===== src/rtl/yeokm1_pwm_audio.sv =====
// Single-voice tone synthesizer tile: phase-accumulator oscillator, 8-bit PWM audio and note display.
// Optional macro DIRECT_SAMPLE_EN makes wave=3 play uio_in; otherwise wave=3 is silent.
module yeokm1_pwm_audio #(
  parameter int PWM_BITS = 8,
  parameter int PHASE_W  = 16
) (
  input  logic       clk,
  input  logic       rst,
  input  logic       ena,
  input  logic [7:0] ui_in,
  input  logic [7:0] uio_in,
  output logic [7:0] uo_out,
  output logic [7:0] uio_out,
  output logic [7:0] uio_oe
);

  typedef struct packed {
    logic       mute;
    logic [1:0] vol;
    logic [1:0] wave;
    logic [2:0] note;
  } ctrl_t;

  ctrl_t ctrl;
  assign ctrl = ctrl_t'(ui_in);

  logic                muted;
  logic [PWM_BITS-1:0] cnt;
  logic [PWM_BITS-1:0] duty;
  logic [PHASE_W-1:0]  phase;
  logic                pwm_q;
  logic [6:0]          seg_q;
  logic [PWM_BITS-1:0] p;
  logic [PWM_BITS-1:0] wave_val;
  logic [PWM_BITS-1:0] tri_up;

  assign muted  = ctrl.mute | ~ena;
  assign p      = phase[PHASE_W-1 -: PWM_BITS];
  assign tri_up = {p[PWM_BITS-2:0], 1'b0};

  function automatic logic [PHASE_W-1:0] note_inc(input logic [2:0] n);
    logic [PHASE_W-1:0] r;
    unique case (n)
      3'd0: r = PHASE_W'(439);
      3'd1: r = PHASE_W'(493);
      3'd2: r = PHASE_W'(553);
      3'd3: r = PHASE_W'(586);
      3'd4: r = PHASE_W'(658);
      3'd5: r = PHASE_W'(738);
      3'd6: r = PHASE_W'(829);
      default: r = PHASE_W'(878);
    endcase
    return r;
  endfunction

  // gfedcba, active-high; notes 0 and 7 are both C
  function automatic logic [6:0] seg_of(input logic [2:0] n);
    logic [6:0] r;
    unique case (n)
      3'd0: r = 7'h39;
      3'd1: r = 7'h5E;
      3'd2: r = 7'h79;
      3'd3: r = 7'h71;
      3'd4: r = 7'h3D;
      3'd5: r = 7'h77;
      3'd6: r = 7'h7C;
      default: r = 7'h39;
    endcase
    return r;
  endfunction

`ifndef DIRECT_SAMPLE_EN
  logic unused_uio;
  assign unused_uio = ^uio_in;
`endif

  always_comb begin
    wave_val = '0;
    unique case (ctrl.wave)
      2'd0: wave_val = {PWM_BITS{p[PWM_BITS-1]}};
      2'd1: wave_val = p;
      2'd2: wave_val = p[PWM_BITS-1] ? ~tri_up : tri_up;
`ifdef DIRECT_SAMPLE_EN
      default: wave_val = PWM_BITS'(uio_in);
`else
      default: wave_val = '0;
`endif
    endcase
  end

  always_ff @(posedge clk or posedge rst) begin
    if (rst) begin
      cnt   <= '0;
      phase <= '0;
      duty  <= '0;
      pwm_q <= 1'b0;
      seg_q <= '0;
    end else begin
      cnt   <= cnt + 1'b1;
      pwm_q <= (cnt < duty);
      seg_q <= muted ? 7'h40 : seg_of(ctrl.note);
      // duty only changes at the period boundary so no PWM pulse is ever split
      if (cnt == '1) begin
        if (muted) begin
          phase <= '0;
          duty  <= '0;
        end else begin
          phase <= phase + note_inc(ctrl.note);
          duty  <= wave_val >> ctrl.vol;
        end
      end
    end
  end

  assign uo_out  = {pwm_q, seg_q};
  assign uio_out = 8'h00;
  assign uio_oe  = 8'h00;

endmodule


===== config.mk =====
export PLATFORM = asap7
export DESIGN_NAME = yeokm1_pwm_audio
export DESIGN_NICKNAME = d
export VERILOG_FILES = /design/src/rtl/yeokm1_pwm_audio.sv
export SDC_FILE = /design/constraint.sdc
export NUM_CORES = 1
export LEC_CHECK = 0
export BUFFER_PORTS_ARGS = -buffer_cell BUFx2_ASAP7_75t_R
export CAP_MARGIN = 20
export CORE_MARGIN = 2.5
export CORE_UTILIZATION = 29
export CORNER = BC
export DETAILED_ROUTE_END_ITERATION = 16
export PLACE_DENSITY_LB_ADDON = 0.1
export REMOVE_ABC_BUFFERS = 1
export SYNTH_ARGS = -nofsm -noshare
export SYNTH_HDL_FRONTEND = slang
export SYNTH_SLANG_ARGS = --single-unit

===== constraint.sdc =====
# times in ps, capacitances in fF
create_clock -name clk -period 490 [get_ports clk]
set_input_delay 49 -clock clk [delete_from_list [all_inputs] [get_ports clk]]
set_output_delay 49 -clock clk [all_outputs]
set_load 10 [all_outputs]

==> flow_metrics.env, run 1 <==
export IMPL_row_count=47
export IMPL_critical_path_required_time_ps=521
export IMPL_final_hold_worst_slack_ps=29.28
export IMPL_clk_path_buf_depth=2
export IMPL_rd_place_congestion=0.5212
export IMPL_route_detailed_wl_per_inst_um=2.132
export IMPL_post_synth_instance_area_um2=49.25
export IMPL_setup_total_negative_slack_ps=0
export IMPL_floorplan_die_height_um=18.03
export IMPL_cts_hold_buffers=0
export IMPL_finalClockSkew_ps=2.803
export IMPL_m3RoutedLength_um=536
export IMPL_max_cap_violations=0
export IMPL_postSynth_topFlopCell="DFFASRHQNx1"
export IMPL_route_detailed_drc=0
export IMPL_clk_insertion_delay_late_ps=44
export IMPL_synthesis_instances=393
export IMPL_gr_usage_all_layers=0.04094
export IMPL_clock_tree_root_cell="BUFx4"
export IMPL_synth_comb_area_leader="compound AO/OA/AOI/OAI gates"
export IMPL_cts_buf_count=5
export IMPL_vdd_drop_max_mv=1.227
export IMPL_critPathLaunch="ui_in[1]"
export IMPL_rr_worst_depth=10
export IMPL_drtIter0Drc=102
export IMPL_ys_warn_count=1
export IMPL_transition_time_of_the_tightest_slew_check_pin_ps=102.6
export IMPL_result_of_the_run="completed"
export IMPL_fraction_of_the_mapped_netlist_area_in_adder_cells=0.02812
export IMPL_finalCriticalPeriod_ps=348.1
export IMPL_synth_top_cell_by_area="DFFASRHQNx1"
export IMPL_criticalPathCategory="in -> reg"
export IMPL_hold_viol=0
export IMPL_synth_top_area_share=0.3079
export IMPL_layout_commonest_cell="AO21x1"
export IMPL_synth_avg_cell_area_um2=0.1253
export IMPL_async_reset_ff_frac=1.000
export IMPL_final_antenna_net_count=0
export IMPL_powerDensity_nw_per_um2=4637
export IMPL_floorplan_die_area_um2=325.1
export IMPL_synth_simple_area_share=0.2022
export IMPL_yosys_top_cells_area="DFFASRHQNx1 (31%), AO21x1 (8.3%), BUFx2 (5.8%), OAI21x1 (5.2%), OA21x2 (4.6%)"
export IMPL_post_cts_resize_count=0
export IMPL_ys_seq_area_frac=0.3079
export IMPL_placement_io_buffers=18
export IMPL_syn_to_final_growth_pct=7.875
export IMPL_clk_transition_reported_paths_ps=20
export IMPL_detailroute_via_count=3613
export IMPL_synth_xor_area_frac=0.06838
export IMPL_insertedDiodeCount=0
export IMPL_pre_cts_slack_ps=98.50
export IMPL_timing_critical_path_to_type="flop"
export IMPL_globalRoute_totalOverflow=0
export IMPL_total_leakage_power_nw=29.49
export IMPL_post_cts_setup_buffers=0
export IMPL_regToRegEndpoint="phase[8]$_DFFE_PP0P_"
export IMPL_fp_coreArea_um2=164.5
export IMPL_length_of_routed_m4_wiring_um=74
export IMPL_most_common_layout_cells="AO21x1 (47), DFFASRHQNx1 (40), TIEHIx1 (40), INVx1 (35), OR3x1 (23)"
export IMPL_timing_critical_path_arrival_ps=379
export IMPL_rsz_0062_raised_after_global_routing="false"
export IMPL_io_pins=43
export IMPL_post_dp_hpwl_um=810.3
export IMPL_classification_of_the_worst_slack_hold_path="in -> async"
export IMPL_final_setup_worst_slack_ps=141.9
export IMPL_via_per_inst=6.895
export IMPL_start_util=0.2995
export IMPL_synth_ff_latch_count=40
export IMPL_routedLengthm2_um=473
export IMPL_grt_start_max_net_pins=41
export IMPL_finalPower_mw=0.2464
export IMPL_post_route_cells_drive_above_1_share=0.3070
export IMPL_slew_limit_fails=0
export IMPL_die_width_um=18.03
export IMPL_max_clock_freq_mhz=2873
export IMPL_worst_path_max_fanout=25
export IMPL_count_of_unique_library_cells_instantiated_by_yosys=40
export IMPL_total_wire_length_after_detailed_routing_um=1117
export IMPL_min_period_over_period=0.7103
export IMPL_post_synthesis_compound_gate_area_fraction=0.2880
export IMPL_drt_pass1_iterations=3
export IMPL_start_kind="primary input"
export IMPL_finalSetupViolCount=0
export IMPL_final_net_count=449
export IMPL_number_of_global_route_vias_before_repair=3254
export IMPL_worst_r2r_startpoint="phase[0]$_DFFE_PP0P_"
export IMPL_cts_htree_levels=2
export IMPL_relSlewSlack=0.6794
export IMPL_tritoncts="done"
export IMPL_reg_to_reg_setup_timing_slack_ps=201
export IMPL_numClockSinks=40
export IMPL_grt_pass1_wl_um=1713
==> cells in the mapped netlist (7+ instances only) <==
| library cell | n |
|---|---|
| DFFASRHQNx1 | 40 |
| AO22x1 | 7 |
| XOR2x2 | 10 |
| MAJx2 | 9 |
| OA211x2 | 15 |
| AO21x1 | 47 |
| AND2x2 | 18 |
| AND3x1 | 18 |
| XNOR2x2 | 11 |
| INVx1 | 35 |
| OA21x2 | 22 |
| NAND2x1 | 12 |
| OAI21x1 | 22 |
| OR3x1 | 23 |
| OR2x2 | 8 |
| BUFx2 | 39 |
| NOR2x1 | 10 |
==> critical path: stages <==
cell and delay [ps]:
BUFx2 38, NOR2x1 45, NAND2x1 23, OA21x2 21, FAx1 22, OA22x2 24
OA211x2 25, OR3x1 28, AOI221x1 16, AND2x2 21, AOI22x1 20, OAI21x1 15
AND3x2 21
==> power breakdown <==
| group | switching [mW] | internal, mW |
|---|---|---|
| clock network | 0.0496 | 0.0287 |
| logic | 0.0492 | 0.0295 |
| registers | 0.00297 | 0.0864 |
==> layer usage <==
layer  track usage  share of wire  up-vias
M4         0.01384          0.066       27
M2         0.09311           0.42     2068
M7               0              0        -
M6               0              0        0
M5         0.01063          0.029        0
M3         0.08088           0.48      149
M1               -              -     1369
==> how the worst max path moves through the flow <==
stage                                  endpoint
after floorplan            phase[8]$_DFFE_PP0P_
after global placement    phase[14]$_DFFE_PP0P_
after detailed placement  phase[14]$_DFFE_PP0P_
after CTS                 phase[14]$_DFFE_PP0P_
after global routing      phase[14]$_DFFE_PP0P_
final                     phase[14]$_DFFE_PP0P_
==> stage by stage <==
stage	cells	cell area, um^2	util
after floorplan	403	48.22	-
after global placement	516	52.36	0.3184
after detailed placement	516	52.36	0.3184
after CTS	524	53.13	0.3231
after global routing	524	53.13	0.3231
final	524	53.13	0.3231
==> registers in the layout, summed over array words and instances (netlist names) <==
register,cells
phase,16
duty,8
cnt,8
seg_q,7
pwm_q,1
==> area by class of cell <==
| cell class | count | area, um^2 |
|---|---|---|
| fillers | 856 | 111.3 |
| multi-input cells | 269 | 28.90 |
| flip-flops and latches | 40 | 15.16 |
| well taps | 94 | 2.741 |
| tie cells | 56 | 2.449 |
| inverters | 38 | 1.706 |
| repair buffers | 19 | 1.400 |
| clock buffers | 5 | 0.5103 |
| clock inverters | 3 | 0.2624 |
==> kinds of logic after synthesis <==
kind of cell,after synthesis
adder cells (fa/ha/maj),10
AO/OA/AOI/OAI,130
other,2
AND/OR/NAND/NOR,108
XOR/XNOR,21
flip-flops,40
buffers and inverters,82
Note: power is estimated with default switching activity, not from simulation.
==> run 2, diff against run 1 <==
==> constraint.sdc (replaced) <==
# times in ps, capacitances in fF
create_clock -name clk -period 310 [get_ports clk]
set_input_delay 31 -clock clk [delete_from_list [all_inputs] [get_ports clk]]
set_output_delay 31 -clock clk [all_outputs]
set_load 10 [all_outputs]
==> flow_metrics.env, run 2 (synthesized netlist as in run 1, its figures left out) <==
export IMPL_hold_viol=0
export IMPL_powerDensity_nw_per_um2=7188
export IMPL_finalSetupViolCount=0
export IMPL_fillerInstances=826
export IMPL_start_kind="flop"
export IMPL_clk_transition_reported_paths_ps=21
export IMPL_detailroute_via_count=3628
export IMPL_fp_coreArea_um2=164.5
export IMPL_cts_hold_buffers=0
export IMPL_floorplan_die_height_um=18.03
export IMPL_globalRoute_totalOverflow=0
export IMPL_rd_place_congestion=0.5244
export IMPL_insertedDiodeCount=0
export IMPL_largest_registers="phase: 16 flops, cnt: 8 flops, duty: 8 flops"
export IMPL_final_setup_worst_slack_ps=31.15
export IMPL_placement_io_buffers=18
export IMPL_rsz_0062_raised_after_global_routing="false"
export IMPL_die_width_um=18.03
export IMPL_clk_insertion_delay_late_ps=44
export IMPL_crit_path_top_delay_cell="DFFASRHQNx1"
export IMPL_row_count=47
export IMPL_tritoncts="done"
export IMPL_multi_input_area_um2=28.90
export IMPL_drt_pass1_iterations=4
export IMPL_min_period_over_period=0.8995
export IMPL_total_wire_length_after_detailed_routing_um=1132
export IMPL_most_common_layout_cells="AO21x1 (47), DFFASRHQNx1 (40), TIEHIx1 (40), INVx1 (35), OR3x1 (23)"
export IMPL_total_leakage_power_nw=31.15
export IMPL_post_cts_resize_count=0
export IMPL_start_util=0.2995
export IMPL_drtIter0Drc=67
export IMPL_worst_path_max_fanout=6
export IMPL_pre_cts_slack_ps=8.291
export IMPL_timing_critical_path_arrival_ps=310
export IMPL_gr_usage_all_layers=0.04167
export IMPL_post_route_cells_drive_above_1_share=0.3348
export IMPL_syn_to_final_growth_pct=11.07
export IMPL_io_pins=43
export IMPL_final_net_count=467
export IMPL_route_detailed_wl_per_inst_um=2.089
export IMPL_post_cts_setup_buffers=0
export IMPL_routedLengthm2_um=466
export IMPL_finalClockSkew_ps=2.943
export IMPL_post_dp_hpwl_um=846.2
export IMPL_critical_path_required_time_ps=342
export IMPL_grt_pass1_wl_um=1740
export IMPL_floorplan_die_area_um2=325.1
export IMPL_transition_time_of_the_tightest_slew_check_pin_ps=111.6
export IMPL_vdd_drop_max_mv=2.245
export IMPL_classification_of_the_worst_slack_hold_path="in -> reg"
export IMPL_cts_buf_count=5
export IMPL_clock_tree_root_cell="BUFx4"
export IMPL_numClockSinks=40
export IMPL_route_detailed_drc=0
export IMPL_finalCriticalPeriod_ps=278.9
export IMPL_relSlewSlack=0.6512
export IMPL_timing_critical_path_to_type="flop"
export IMPL_grt_start_max_net_pins=24
export IMPL_via_per_inst=6.694
export IMPL_max_cap_violations=0
export IMPL_cts_htree_levels=2
export IMPL_result_of_the_run="completed"
export IMPL_largest_register="phase"
export IMPL_criticalPathCategory="reg -> reg"
export IMPL_max_clock_freq_mhz=3586
export IMPL_slew_limit_fails=0
export IMPL_m3RoutedLength_um=561
export IMPL_length_of_routed_m4_wiring_um=78
export IMPL_clk_path_buf_depth=2
export IMPL_top_layer="M5"
export IMPL_cp_slowest_stage_delay_ps=58
export IMPL_setup_total_negative_slack_ps=0
export IMPL_number_of_global_route_vias_before_repair=3317
export IMPL_final_antenna_net_count=0
export IMPL_final_seq_area_um2=15.16
export IMPL_max_reg_flops=16
export IMPL_cp_cell_sequence="INVx1 > FAx1 > OA22x2 > OA211x2 > OR3x1 > AOI221x1 > AO222x2 > AO21x1 > AND4x1 > AO221x1"
export IMPL_layout_commonest_cell="AO21x1"
==> run 2: cell types whose count changed in the layout (fill, tap and decap cells not counted), sizes merged <==
cell | before | now
BUF | 24 | 42
==> run 2: report_power, final <==
part | internal, mW | switching, mW | leakage, nW
Sequential | 0.137 | 0.00447 | 4.51
Combinational | 0.0507 | 0.0790 | 26.1
Clock | 0.0453 | 0.0772 | 0.576
==> run 2: cell type report <==
cell class,instances,share of cell area
inverters,38,0.03118
tie cells,56,0.04478
repair buffers,37,0.05437
well taps,94,0.05011
clock inverters,3,0.004797
clock buffers,5,0.009328
flip-flops and latches,40,0.2772
multi-input cells,269,0.5283
==> run 2: final timing paths <==
check	start	end	slack, ps	cells after the start
max	phase[1]$_DFFE_PP0P_	phase[8]$_DFFE_PP0P_	31	10
min	ui_in[0]	seg_q[1]$_DFF_PP0_	5	2
max reg2reg	phase[1]$_DFFE_PP0P_	phase[8]$_DFFE_PP0P_	31	10
min reg2reg	duty[7]$_DFFE_PP0P_	duty[7]$_DFFE_PP0P_	39	1
max in group asynchronous	rst	phase[13]$_DFFE_PP0P_	228	3
min in group asynchronous	rst	cnt[3]$_DFF_PP0_	10	2
==> run 2: stage by stage <==
stage / power, mW / hold WS [ps] / utilization / cell area [um^2] / std cells
2_1_floorplan: 0.2478 / 30.33 / - / 48.22 / 403
3_3_place_gp: 0.2749 / 38.30 / 0.3279 / 53.93 / 534
3_5_place_dp: 0.2750 / 38.65 / 0.3279 / 53.93 / 534
4_1_cts: 0.3971 / 2.597 / 0.3326 / 54.70 / 542
5_1_grt: 0.4086 / 2.941 / 0.3326 / 54.70 / 542
6_report: 0.3932 / 4.542 / 0.3326 / 54.70 / 542
==> run 2: layer usage <==
| layer | vias up | track usage |
|---|---|---|
| M1 | 1405 | - |
| M6 | 0 | 0 |
| M4 | 23 | 0.01432 |
| M2 | 2046 | 0.09278 |
| M3 | 154 | 0.08520 |
| M7 | - | 0 |
| M5 | 0 | 0.009023 |
==> run 2: critical path, delay by kind of cell (launching register included) <==
kind | cells | cell delay, ps
compound gates | 6 | 119
flops | 1 | 58
buf+inv | 1 | 18
simple gates | 2 | 49
fa+ha+maj | 1 | 20
==> run 3, diff against run 2 <==
--- a/config.mk
+++ b/config.mk
@@ -10,6 +10,7 @@
 export CORE_MARGIN = 2.5
 export CORE_UTILIZATION = 29
 export CORNER = BC
+export CTS_BUF_LIST = BUFx8_ASAP7_75t_R BUFx16f_ASAP7_75t_R
 export DETAILED_ROUTE_END_ITERATION = 16
 export PLACE_DENSITY_LB_ADDON = 0.1
 export REMOVE_ABC_BUFFERS = 1
==> flow_metrics.env, run 3 (synthesized netlist as in run 1, its figures left out) <==
export IMPL_total_leakage_power_nw=31.53
export IMPL_finalPower_mw=0.4308
export IMPL_hold_viol=0
export IMPL_grt_pass1_wl_um=1745
export IMPL_row_count=47
export IMPL_max_clock_freq_mhz=3591
export IMPL_vdd_drop_max_mv=2.477
export IMPL_insertedDiodeCount=0
export IMPL_drt_pass1_iterations=4
export IMPL_transition_time_of_the_tightest_slew_check_pin_ps=113.1
export IMPL_grt_start_max_net_pins=24
export IMPL_route_detailed_wl_per_inst_um=2.089
export IMPL_grtUsagem2=0.09311
export IMPL_globalRoute_totalOverflow=0
export IMPL_largest_register="phase"
export IMPL_syn_to_final_growth_pct=11.81
export IMPL_clock_tree_root_cell="BUFx8"
export IMPL_floorplan_die_height_um=18.03
export IMPL_rr_worst_depth=10
export IMPL_setup_total_negative_slack_ps=0
export IMPL_routedLengthm2_um=474
export IMPL_drtIter0Drc=71
export IMPL_placedInstanceArea_um2=53.93
export IMPL_floorplan_die_area_um2=325.1
export IMPL_finalClockSkew_ps=2.681
export IMPL_timing_critical_path_to_type="flop"
export IMPL_post_cts_setup_buffers=0
export IMPL_detailroute_via_count=3633
export IMPL_post_route_cells_drive_above_1_share=0.3348
export IMPL_critical_path_required_time_ps=334
export IMPL_max_reg_flops=16
export IMPL_classification_of_the_worst_slack_hold_path="in -> reg"
export IMPL_finalCriticalPeriod_ps=278.5
export IMPL_result_of_the_run="completed"
export IMPL_finalSetupViolCount=0
export IMPL_fin_util=0.3348
export IMPL_gr_usage_m3=0.08520
export IMPL_start_kind="flop"
export IMPL_rsz_0062_raised_after_global_routing="false"
export IMPL_rd_place_congestion=0.5244
export IMPL_route_detailed_drc=0
export IMPL_layout_commonest_cell="AO21x1"
export IMPL_powerDensity_nw_per_um2=7822
export IMPL_post_cts_resize_count=0
export IMPL_start_util=0.2995
export IMPL_total_wire_length_after_detailed_routing_um=1132
export IMPL_clk_path_buf_depth=2
export IMPL_stdcell_area_um2=55.07
export IMPL_numClockSinks=40
export IMPL_via_per_inst=6.703
export IMPL_fillerInstances=832
export IMPL_multi_input_area_um2=28.90
export IMPL_min_delay_start="ui_in[0]"
export IMPL_hold_path_depth=2
export IMPL_fp_coreArea_um2=164.5
export IMPL_criticalPathCategory="reg -> reg"
export IMPL_final_net_count=467
export IMPL_slew_limit_fails=0
export IMPL_cts_hold_buffers=0
export IMPL_clk_insertion_delay_late_ps=39
export IMPL_final_seq_area_um2=15.16
export IMPL_final_antenna_net_count=0
export IMPL_cts_htree_levels=2
export IMPL_post_dp_hpwl_um=846.2
export IMPL_largest_registers="phase: 16 flops, cnt: 8 flops, duty: 8 flops"
export IMPL_min_period_over_period=0.8984
export IMPL_globalRoutem4Util=0.01432
export IMPL_die_width_um=18.03
export IMPL_regToRegEndpoint="phase[8]$_DFFE_PP0P_"
export IMPL_reg_to_reg_setup_timing_slack_ps=31
export IMPL_clk_transition_reported_paths_ps=14
export IMPL_gr_usage_all_layers=0.04180
export IMPL_tritoncts="done"
export IMPL_m3RoutedLength_um=558
export IMPL_length_of_routed_m4_wiring_um=73
export IMPL_worst_r2r_startpoint="phase[1]$_DFFE_PP0P_"
export IMPL_timing_critical_path_arrival_ps=303
export IMPL_cts_buf_count=5
export IMPL_placement_io_buffers=18
export IMPL_max_cap_violations=0
export IMPL_whs_endpoint="seg_q[1]$_DFF_PP0_"
export IMPL_io_pins=43
export IMPL_most_common_layout_cells="AO21x1 (47), DFFASRHQNx1 (40), TIEHIx1 (40), INVx1 (35), OR3x1 (23)"
export IMPL_globalRoute_busiestLayer="M2"
export IMPL_relSlewSlack=0.6466
export IMPL_worst_path_max_fanout=6
export IMPL_number_of_global_route_vias_before_repair=3318
## run 3: cell count changes in the layout (fill, tap and decap cells not counted)
| cell | delta |
|---|---|
| BUFx8 | +5 |
| BUFx4 | -5 |
## run 3: how the worst max path moves through the flow
stage / startpoint / end / slack, ps / depth (start not counted)
after floorplan: ui_in[1] / phase[8]$_DFFE_PP0P_ / 23 / 12
after global placement: ui_in[0] / phase[8]$_DFFE_PP0P_ / 10 / 13
after detailed placement: ui_in[0] / phase[14]$_DFFE_PP0P_ / 8 / 13
after CTS: phase[1]$_DFFE_PP0P_ / phase[14]$_DFFE_PP0P_ / 32 / 10
after global routing: phase[1]$_DFFE_PP0P_ / phase[14]$_DFFE_PP0P_ / 23 / 10
final: phase[1]$_DFFE_PP0P_ / phase[8]$_DFFE_PP0P_ / 31 / 10
## run 3: power by group
part           total (mW)  internal (mW)  switching [mW]
clock network       0.159         0.0794          0.0796
registers           0.142          0.138         0.00446
logic               0.130         0.0507          0.0791
total               0.431          0.268           0.163
## run 3: per-layer routing
layer | vias to the layer above | part of all wire
M1 | 1405 | -
M2 | 2069 | 0.42
M3 | 132 | 0.49
M4 | 27 | 0.064
M5 | 0 | 0.022
M6 | 0 | 0
M7 | - | 0
## run 3: through the flow
stage	std cells	hold slack (ps)	setup WS, ps
3_3_place_gp	534	38.30	9.880
6_report	542	12.29	31.50
4_1_cts	542	10.95	32.29
3_5_place_dp	534	38.65	8.291
2_1_floorplan	403	30.33	22.97
5_1_grt	542	11.70	22.69
## run 3: critical path, stage by stage, from the launching register on
cell and delay [ps]:
DFFASRHQNx1 56, INVx1 18, FAx1 20, OA22x2 23, OA211x2 25, OR3x1 27
AOI221x1 16, AO222x2 23, AO21x1 17, AND4x1 22, AO221x1 15
## run 3: final cells by class
| type | instances | area share |
|---|---|---|
| multi-input combinational | 269 | 0.5248 |
| sequential | 40 | 0.2754 |
| timing repair buffer | 37 | 0.05401 |
| tap | 94 | 0.04977 |
| tie | 56 | 0.04448 |
| inverter | 38 | 0.03098 |
| clock buffer | 5 | 0.01589 |
| clock inverter | 3 | 0.004766 |
